### src/rtl/sys_issue.sv
// sys_issue: upstream stage of the csr unit.
// Accepts one system instruction (or a pre-flagged exception) from decode and
// builds the op/pc/tval/wdata request for csr. The op is held for exactly one
// cycle. The stage then returns either an rd writeback or a fetch redirect
// with a flush window.
// Optional feature: define SYS_ISSUE_TRACE_EN to add a retire counter and
// per-issue / per-redirect trace prints. Ports and timing do not change.
module sys_issue #(
  parameter int unsigned FLUSH_CYCLES = 2
) (
  input  logic        clk,
  input  logic        rst_n,
  input  logic        in_valid,
  output logic        in_ready,
  input  logic [63:0] in_pc,
  input  logic [31:0] in_insn,
  input  logic [63:0] in_rs1_data,
  input  logic        in_exc_valid,
  input  logic [3:0]  in_exc_cause,
  input  logic [63:0] in_exc_tval,
  input  logic [1:0]  priv,
  output logic [4:0]  op,
  output logic [63:0] pc,
  output logic [63:0] tval,
  output logic [63:0] wdata,
  input  logic [63:0] rdata,
  input  logic        trap_en,
  input  logic [63:0] trap_pc,
  output logic        wb_valid,
  output logic [4:0]  wb_rd,
  output logic [63:0] wb_data,
  output logic        redirect_valid,
  output logic [63:0] redirect_pc,
  output logic        flush
);

  // csr request codes; bit 4 set means {1'b1, cause} exception request
  localparam logic [4:0] SYSOP_NOP   = 5'd0;
  localparam logic [4:0] SYSOP_CSR_W = 5'd1;
  localparam logic [4:0] SYSOP_CSR_S = 5'd2;
  localparam logic [4:0] SYSOP_CSR_C = 5'd3;
  localparam logic [4:0] SYSOP_RET   = 5'd4;

  localparam logic [6:0] OPC_SYSTEM    = 7'b1110011;
  localparam logic [3:0] CAUSE_ILLEGAL = 4'd2;
  localparam logic [3:0] CAUSE_BREAK   = 4'd3;
  localparam logic [3:0] FLUSH_LOAD    = 4'(FLUSH_CYCLES - 1);

  typedef enum logic [1:0] {
    ST_IDLE  = 2'd0,
    ST_ISSUE = 2'd1,
    ST_DONE  = 2'd2,
    ST_FLUSH = 2'd3
  } state_e;

  state_e      state_r, state_s;
  logic        in_ready_r, in_ready_s;
  logic [4:0]  op_r, op_s;
  logic [63:0] pc_r, pc_s;
  logic [63:0] tval_r, tval_s;
  logic [63:0] wdata_r, wdata_s;
  logic        wb_valid_r, wb_valid_s;
  logic [4:0]  wb_rd_r, wb_rd_s;
  logic [63:0] wb_data_r, wb_data_s;
  logic        redir_valid_r, redir_valid_s;
  logic [63:0] redir_pc_r, redir_pc_s;
  logic        flush_r, flush_s;
  logic [3:0]  flush_cnt_r, flush_cnt_s;
  logic [4:0]  rd_r, rd_s;
  logic        wb_en_r, wb_en_s;
  logic        fence_r, fence_s;

  // instruction fields
  logic [6:0]  opcode_s;
  logic [4:0]  rd_fld_s;
  logic [2:0]  funct3_s;
  logic [4:0]  rs1_fld_s;
  logic [11:0] imm_s;
  logic [6:0]  funct7_s;

  assign opcode_s  = in_insn[6:0];
  assign rd_fld_s  = in_insn[11:7];
  assign funct3_s  = in_insn[14:12];
  assign rs1_fld_s = in_insn[19:15];
  assign imm_s     = in_insn[31:20];
  assign funct7_s  = in_insn[31:25];

  // decoded request for the instruction currently offered by decode
  logic [4:0]  dec_op_s;
  logic [63:0] dec_tval_s;
  logic [63:0] dec_wdata_s;
  logic        dec_wb_en_s;
  logic        dec_fence_s;

  // Decode the offered instruction; an upstream exception overrides everything
  always_comb begin
    dec_op_s    = SYSOP_NOP;
    dec_tval_s  = 64'd0;
    dec_wdata_s = 64'd0;
    dec_wb_en_s = 1'b0;
    dec_fence_s = 1'b0;
    if (in_exc_valid) begin
      dec_op_s   = {1'b1, in_exc_cause};
      dec_tval_s = in_exc_tval;
    end else if (opcode_s != OPC_SYSTEM) begin
      dec_op_s   = {1'b1, CAUSE_ILLEGAL};
      dec_tval_s = {32'd0, in_insn};
    end else begin
      case (funct3_s)
        3'b001, 3'b010, 3'b011, 3'b101, 3'b110, 3'b111: begin
          case (funct3_s[1:0])
            2'b01:   dec_op_s = SYSOP_CSR_W;
            2'b10:   dec_op_s = SYSOP_CSR_S;
            default: dec_op_s = SYSOP_CSR_C;
          endcase
          dec_tval_s  = {52'd0, imm_s};
          dec_wdata_s = funct3_s[2] ? {59'd0, rs1_fld_s} : in_rs1_data;
          dec_wb_en_s = (rd_fld_s != 5'd0);
        end
        3'b000: begin
          if (funct7_s == 7'b0001001) begin
            // sfence.vma: no csr request, refetch after it
            dec_fence_s = 1'b1;
          end else begin
            case (imm_s)
              12'h000: begin
                case (priv)
                  2'b00:   dec_op_s = {1'b1, 4'd8};
                  2'b01:   dec_op_s = {1'b1, 4'd9};
                  default: dec_op_s = {1'b1, 4'd11};
                endcase
              end
              12'h001: begin
                dec_op_s   = {1'b1, CAUSE_BREAK};
                dec_tval_s = in_pc;
              end
              12'h302, 12'h102: dec_op_s = SYSOP_RET;
              12'h105:          dec_fence_s = 1'b1;
              default: begin
                dec_op_s   = {1'b1, CAUSE_ILLEGAL};
                dec_tval_s = {32'd0, in_insn};
              end
            endcase
          end
        end
        default: begin
          dec_op_s   = {1'b1, CAUSE_ILLEGAL};
          dec_tval_s = {32'd0, in_insn};
        end
      endcase
    end
  end

  // Next-state and next-output logic; every output is registered from these
  always_comb begin
    state_s       = state_r;
    in_ready_s    = 1'b0;
    op_s          = SYSOP_NOP;
    pc_s          = pc_r;
    tval_s        = tval_r;
    wdata_s       = wdata_r;
    wb_valid_s    = 1'b0;
    wb_rd_s       = 5'd0;
    wb_data_s     = 64'd0;
    redir_valid_s = 1'b0;
    redir_pc_s    = redir_pc_r;
    flush_s       = 1'b0;
    flush_cnt_s   = flush_cnt_r;
    rd_s          = rd_r;
    wb_en_s       = wb_en_r;
    fence_s       = fence_r;
    case (state_r)
      ST_IDLE: begin
        if (in_valid) begin
          state_s = ST_ISSUE;
          op_s    = dec_op_s;
          pc_s    = in_pc;
          tval_s  = dec_tval_s;
          wdata_s = dec_wdata_s;
          rd_s    = rd_fld_s;
          wb_en_s = dec_wb_en_s;
          fence_s = dec_fence_s;
        end else begin
          in_ready_s = 1'b1;
        end
      end
      ST_ISSUE: begin
        // csr has acted on op at this edge; its answer decides the exit path
        if (trap_en || fence_r) begin
          state_s       = ST_FLUSH;
          redir_valid_s = 1'b1;
          redir_pc_s    = trap_en ? trap_pc : (pc_r + 64'd4);
          flush_s       = 1'b1;
          flush_cnt_s   = FLUSH_LOAD;
        end else begin
          state_s    = ST_DONE;
          wb_valid_s = wb_en_r;
          wb_rd_s    = wb_en_r ? rd_r : 5'd0;
          wb_data_s  = wb_en_r ? rdata : 64'd0;
        end
      end
      ST_DONE: begin
        state_s    = ST_IDLE;
        in_ready_s = 1'b1;
      end
      ST_FLUSH: begin
        if (flush_cnt_r == 4'd0) begin
          state_s    = ST_IDLE;
          in_ready_s = 1'b1;
        end else begin
          flush_s     = 1'b1;
          flush_cnt_s = flush_cnt_r - 4'd1;
        end
      end
      default: begin
        state_s    = ST_IDLE;
        in_ready_s = 1'b1;
      end
    endcase
  end

  // State and registered outputs; reset drops any in-flight sequence
  always_ff @(posedge clk or negedge rst_n) begin
    if (!rst_n) begin
      state_r       <= ST_IDLE;
      in_ready_r    <= 1'b1;
      op_r          <= SYSOP_NOP;
      pc_r          <= 64'd0;
      tval_r        <= 64'd0;
      wdata_r       <= 64'd0;
      wb_valid_r    <= 1'b0;
      wb_rd_r       <= 5'd0;
      wb_data_r     <= 64'd0;
      redir_valid_r <= 1'b0;
      redir_pc_r    <= 64'd0;
      flush_r       <= 1'b0;
      flush_cnt_r   <= 4'd0;
      rd_r          <= 5'd0;
      wb_en_r       <= 1'b0;
      fence_r       <= 1'b0;
    end else begin
      state_r       <= state_s;
      in_ready_r    <= in_ready_s;
      op_r          <= op_s;
      pc_r          <= pc_s;
      tval_r        <= tval_s;
      wdata_r       <= wdata_s;
      wb_valid_r    <= wb_valid_s;
      wb_rd_r       <= wb_rd_s;
      wb_data_r     <= wb_data_s;
      redir_valid_r <= redir_valid_s;
      redir_pc_r    <= redir_pc_s;
      flush_r       <= flush_s;
      flush_cnt_r   <= flush_cnt_s;
      rd_r          <= rd_s;
      wb_en_r       <= wb_en_s;
      fence_r       <= fence_s;
    end
  end

  assign in_ready       = in_ready_r;
  assign op             = op_r;
  assign pc             = pc_r;
  assign tval           = tval_r;
  assign wdata          = wdata_r;
  assign wb_valid       = wb_valid_r;
  assign wb_rd          = wb_rd_r;
  assign wb_data        = wb_data_r;
  assign redirect_valid = redir_valid_r;
  assign redirect_pc    = redir_pc_r;
  assign flush          = flush_r;

`ifdef SYS_ISSUE_TRACE_EN
  logic [63:0] retire_cnt_r;

  // Count every issued request and log it together with each redirect
  always_ff @(posedge clk or negedge rst_n) begin
    if (!rst_n) begin
      retire_cnt_r <= 64'd0;
    end else begin
      if (state_r == ST_ISSUE) begin
        retire_cnt_r <= retire_cnt_r + 64'd1;
        $display("%0t sysop #%0d pc=%h op=%h tval=%h wdata=%h",
                 $time, retire_cnt_r, pc_r, op_r, tval_r, wdata_r);
      end
      if (redir_valid_r) begin
        $display("%0t sysop redirect to %h", $time, redir_pc_r);
      end
    end
  end
`endif

endmodule
### config.mk
export PLATFORM = ihp-sg13g2
export DESIGN_NAME = sys_issue
export DESIGN_NICKNAME = d
export VERILOG_FILES = /design/src/rtl/sys_issue.sv
export SDC_FILE = /design/constraint.sdc
export NUM_CORES = 1
export LEC_CHECK = 0
export ABC_AREA = 1
export BUFFER_PORTS_ARGS = -buffer_cell sg13g2_buf_2
export CAP_MARGIN = 20
export CELL_PAD_IN_SITES_DETAIL_PLACEMENT = 1
export CELL_PAD_IN_SITES_GLOBAL_PLACEMENT = 1
export CORE_ASPECT_RATIO = 0.5
export CORE_MARGIN = 30
export CORE_UTILIZATION = 35
export DETAILED_ROUTE_END_ITERATION = 12
export PLACE_DENSITY_LB_ADDON = 0.12
export REMOVE_ABC_BUFFERS = 1
export SYNTH_ARGS = -nofsm -noshare
export SYNTH_HDL_FRONTEND = slang
export SYNTH_SLANG_ARGS = --single-unit
### constraint.sdc
create_clock -name clk -period 6.7 [get_ports clk]
set_clock_uncertainty 0.15 [all_clocks]
set_input_delay 1.005 -clock clk [delete_from_list [all_inputs] [get_ports clk]]
set_output_delay 1.005 -clock clk [all_outputs]
set_load 0.01 [all_outputs]
Word-level counts from Yosys, hierarchy flattened

Index checks and enable logic that the tools add are counted.

Bits of input ports: 363
Output and inout bits: 334
Word-level logic and storage cells: 104
Register bits: 347

Multiplexer cells: 49
Reductions and logical operators: 15
Add/sub/neg operators: 2
Equality and inequality tests: 22

Operators by type and width:

| operator                | number |
|---|---|
| $mux W64                | 11 |
| $pmux W64 S2            | 2 |
| $add A64 B3 Y64 const B | 1 |
| $mux W5                 | 8 |
| $eq A12 B9 Y1 const B   | 2 |
| $pmux W5 S4             | 1 |
| $mux W1                 | 16 |
| $eq A12 B1 Y1 const B   | 1 |
| $eq A12 B10 Y1 const B  | 1 |
| $logic_not A12 Y1       | 1 |
| $pmux W5 S2             | 1 |
| $eq A3 B3 Y1 const B    | 3 |
| $mux W4                 | 2 |
| $ne A2 B2 Y1 const B    | 4 |
| $pmux W2 S2             | 2 |
| $pmux W2 S4             | 1 |
| $pmux W4 S2             | 1 |
| $eq A7 B4 Y1 const B    | 1 |
| $ne A7 B7 Y1 const B    | 1 |
| $eq A2 B1 Y1 const B    | 3 |
| $eq A2 B2 Y1 const B    | 3 |
| $eq A3 B2 Y1 const B    | 2 |
| $reduce_and A2 Y1       | 3 |
| $reduce_or A6 Y1        | 1 |
| other kinds (14)        | 16 |

Longest topological paths before layout

Depth after elaboration: 9
Mapped depth: 18
Gate-level depth less buffers: 17

Worst setup path after synthesis

Ideal clock, no wire load.

Path type: flip-flop to flip-flop
Start point: reg pc_r[2] (netlist: pc[2])
End point: reg redir_pc_r[59] (netlist: redirect_pc[59])
Setup time: 0.118 ns
Arrival: 2.253 ns
Slack: 4.179 ns
Required time: 6.432 ns
Buffers on the path: 1
Clock period less this slack: 2.521 ns
Stages on the path, launching flop included: 17
Cells stage by stage: dfrbpq_1 > nand2_2 > nor3_2 > nand4_1 > nor3_2 > nand4_1 > nor3_2 > nand4_1 > buf_4 > nor3_2 > nand4_1 > nor3_2 > nand3_1 > nand2_1 > nand3_1 > nand2_1 > nand2_2

Cells in the longest elaborated chain, start to end: 2

Ends and longest elaborated chain:

| element                  | line | text |
|---|---|---|
| start: declaration       | 59   | `logic [63:0] pc_r, pc_s;` |
| start signal: assignment | 245  | `pc_r <= pc_s;` |
| $add A64 B3 Y64          | 192  | `redir_pc_s = trap_en ? trap_pc : (pc_r + 64'd4);` |
| $mux W64                 | 192  |  |
| end signal: assignment   | 252  | `redir_pc_r <= redir_pc_s;` |
| end: declaration         | 66   | `logic [63:0] redir_pc_r, redir_pc_s;` |

Every way passes these cells.
A chain may end at the register's enable or synchronous reset.

Worst setup path in the final report

Start point: reg pc_r[2] (netlist: pc[2])
End point: reg redir_pc_r[63] (netlist: redirect_pc[63])

The elaborated chain is that of the path after synthesis.

==> flow_metrics.env <==
export IMPL_fin_util_pct=47.3
export IMPL_detail_route_antenna_nets=0
export IMPL_dieArea_sq_mm=0.123
export IMPL_stdcell_area_sq_mm=0.0385
export IMPL_end_kind="flip-flop"
export IMPL_tapCellCount=0
export IMPL_synth_xor_area_share_pct=1.15
export IMPL_grt_antenna_before_repair=0
export IMPL_grt_ovfl_total=0
export IMPL_synth_top_cell_area_share_pct=58.7
export IMPL_coreArea_sq_mm=0.0815
export IMPL_rrSetupSlack_ns=2.99
export IMPL_fp_dieH_microns=263
export IMPL_grt_setup_unrepaired="no"
export IMPL_ys_ff_latch=347
export IMPL_numCtsBuffers=53
export IMPL_fanout_violations=0
export IMPL_ys_types=32
export IMPL_root_buffer="buf_16"
export IMPL_finalSetupViolCount=0
export IMPL_wl_per_cell_microns=40.6
export IMPL_final_max_slew_viol_count=0
export IMPL_grt_pass1_vias=16400
export IMPL_fp_row_count=53
export IMPL_post_route_period_util_pct=55.4
export IMPL_finalNetCount=2939
export IMPL_final_cell_mix="buf_2 (696), dfrbpq_1 (347), nand2_1 (288)"
export IMPL_viasPerCell=6.08
export IMPL_drcViolationCount=0
export IMPL_maxCapViolCount=0
export IMPL_cts_tree="done"
export IMPL_cts_sinks=347
export IMPL_min_to="wb_rd[0]"
export IMPL_drt_first_pass_iters=5
export IMPL_worstSetupPathType="flip-flop to flip-flop"
export IMPL_status="complete, no violations"
export IMPL_fmax_mhz=269
export IMPL_hold_path_depth=1
export IMPL_relSlewSlack_pct=81.3
export IMPL_h_tree_depth=3
export IMPL_placed_area_sq_mm=0.0359
export IMPL_hold_buffers=0
export IMPL_grt_max_degree=9
export IMPL_crit_path_max_incr_delay_ns=0.47
export IMPL_num_vias=15700
export IMPL_worstMarginPinSlew_ns=0.468
export IMPL_slowest_stage="nand4_1"
export IMPL_ctsLongestPathBuffers=3
export IMPL_powerDensity_mw_per_mm2=195
export IMPL_yosys_warnings=1
export IMPL_critPathMaxFanout=8
export IMPL_rr_worst_depth=16
export IMPL_hold_ws_ns=0.120
export IMPL_critPathRequiredTime_ns=6.71
export IMPL_start_util_pct=35.6
export IMPL_finalCriticalPeriod_ns=3.71
export IMPL_drt_wl_total_mm=105
export IMPL_dp_hpwl_mm=88.9
export IMPL_crit_top_cell="nor3_2"
export IMPL_port_buffers=696
export IMPL_synthMuxAreaShare_pct=1.32
export IMPL_postSynthCellCount=1730
export IMPL_fin_cells=2579
export IMPL_pin_count=697
export IMPL_hold_violations=0
export IMPL_clk_pin_slew_worst_paths_ns=0.03
export IMPL_synth_yosys_seq_area_share_pct=58.7
export IMPL_worstPathCellList="nand2_2 -> nor3_2 -> nand4_1 -> nor3_2 -> nand4_1 -> nor3_2 -> nand4_1 -> nor3_2 -> nand4_1 -> nor3_2 -> buf_1 -> nand3_1 -> nand2_1 -> nand3_1 -> nand2_1 -> nand2_2"
export IMPL_synth_simple_gate_area_share_pct=17.8
export IMPL_grtUsageTotal_pct=10.5
export IMPL_hp_start="rd_r[0]"
export IMPL_synth_top_area_cell="dfrbpq_1"
export IMPL_leakage_nw=2700
export IMPL_cts_resized=0
export IMPL_postCtsSetupBuffers=0
export IMPL_diodes=0
export IMPL_p_total_mw=7.50
export IMPL_synth_compound_area_share_pct=15.0
export IMPL_grt_pass1_wl_mm=143
export IMPL_placed_cells=2521
export IMPL_area_growth_pct=33.0
export IMPL_crit_arrival_ns=3.73
export IMPL_rr_endpoint="redirect_pc[63]"
export IMPL_final_common_cell="buf_2"
export IMPL_drive_gt1_share_pct=29.9
export IMPL_drt_iter0_markers=1015
export IMPL_timing_rr_start="pc[2]"
export IMPL_dieWidth_microns=467
export IMPL_syn_area_sq_mm=0.0290
export IMPL_vdd_drop_max_mv=7.92
export IMPL_gp_congestion=0.591
export IMPL_synthTopCellsByArea="dfrbpq_1 (59%), o21ai_1 (8.2%), nand2_1 (7.2%), nand3_1 (3.7%), a21oi_1 (2.8%)"
export IMPL_hold_path_class="flip-flop to flip-flop"
export IMPL_start_kind="flip-flop"
export IMPL_synth_ff_type="dfrbpq_1"
export IMPL_synth_comb_area_leader="simple AND/OR/NAND/NOR gates"
export IMPL_clkLatencyLatePin_ns=0.28
export IMPL_syn_area_per_cell_sq_um=16.8
flip-flops by register name, summed over array words and instances, names as in the netlist, 4 cells and up:
register and count:
tval 64, flush_cnt_r 4, wb_data 64, wb_rd 5, redirect_pc 64, rd_r 5, op 5, pc 64
wdata 64
worst max-delay path, delay by kind of cell, from the launching register on:
kind                   cells  cell delay, ns
AND/OR/NAND/NOR           15            3.02
buffers and inverters      1            0.20
flip-flops                 1            0.23
kinds of logic (layout without fill, tap and decap cells):
| logic type | Yosys count | after routing |
|---|---|---|
| compound gates | 448 | 448 |
| mux | 21 | 21 |
| flops | 347 | 347 |
| xor+xnor | 23 | 23 |
| simple gates | 625 | 625 |
| buf+inv | 266 | 1115 |
cell usage after synthesis (2+ instances only):
master and instances:
and2_1 5, nor2b_1 70, nand2_2 4, nand2_1 288, a21o_1 18, a21oi_1 88, nand4_1 18, nor4_1 4
nand3b_1 2, a22oi_1 58, and3_1 4, buf_1 109, dfrbpq_1 347, nand3_1 117, nor2_1 59, nor2_2 2
a221oi_1 21, nor3_2 6, buf_8 3, nand2b_1 18, inv_1 146, buf_4 4, inv_2 2, nor3_1 26
xnor2_1 23, mux2_1 20, o21ai_1 263
metal layers:
| metal | track usage, % | routed length (microns) |
|---|---|---|
| Metal3 | 14.0 | 38400 |
| Metal5 | 0 | 0 |
| Metal4 | 0.419 | 3160 |
| Metal2 | 29.3 | 63200 |
report_power, final:
part           total, mW  switching, mW  internal, mW
sequential          3.87          0.247          3.63
clock               1.91          0.650          1.26
combinational       1.72           1.03         0.686
how the worst max path moves through the flow:
stage,startpoint,end,slack [ns]
after floorplan,in_valid,wb_en_r,-0.21
after global placement,pc[2],redirect_pc[63],3.17
after detailed placement,pc[2],redirect_pc[63],2.94
after CTS,pc[2],redirect_pc[63],2.92
after global routing,pc[2],redirect_pc[63],2.44
final,pc[2],redirect_pc[63],2.99
metrics by stage:
step	TNS (ns)	setup slack (ns)
finish	0	2.99
global placement	0	3.17
floorplan	-1.43	-0.212
detailed placement	0	2.94
CTS	0	2.92
global route	0	2.44
area by class of cell:
type | instances | area, sq um
clock buffers | 58 | 2630
fillers | 5606 | 42900
inverters | 149 | 820
multi-input cells | 1117 | 10200
flip-flops and latches | 347 | 17000
repair buffers | 908 | 7850
(Power assumes the default switching activity.)
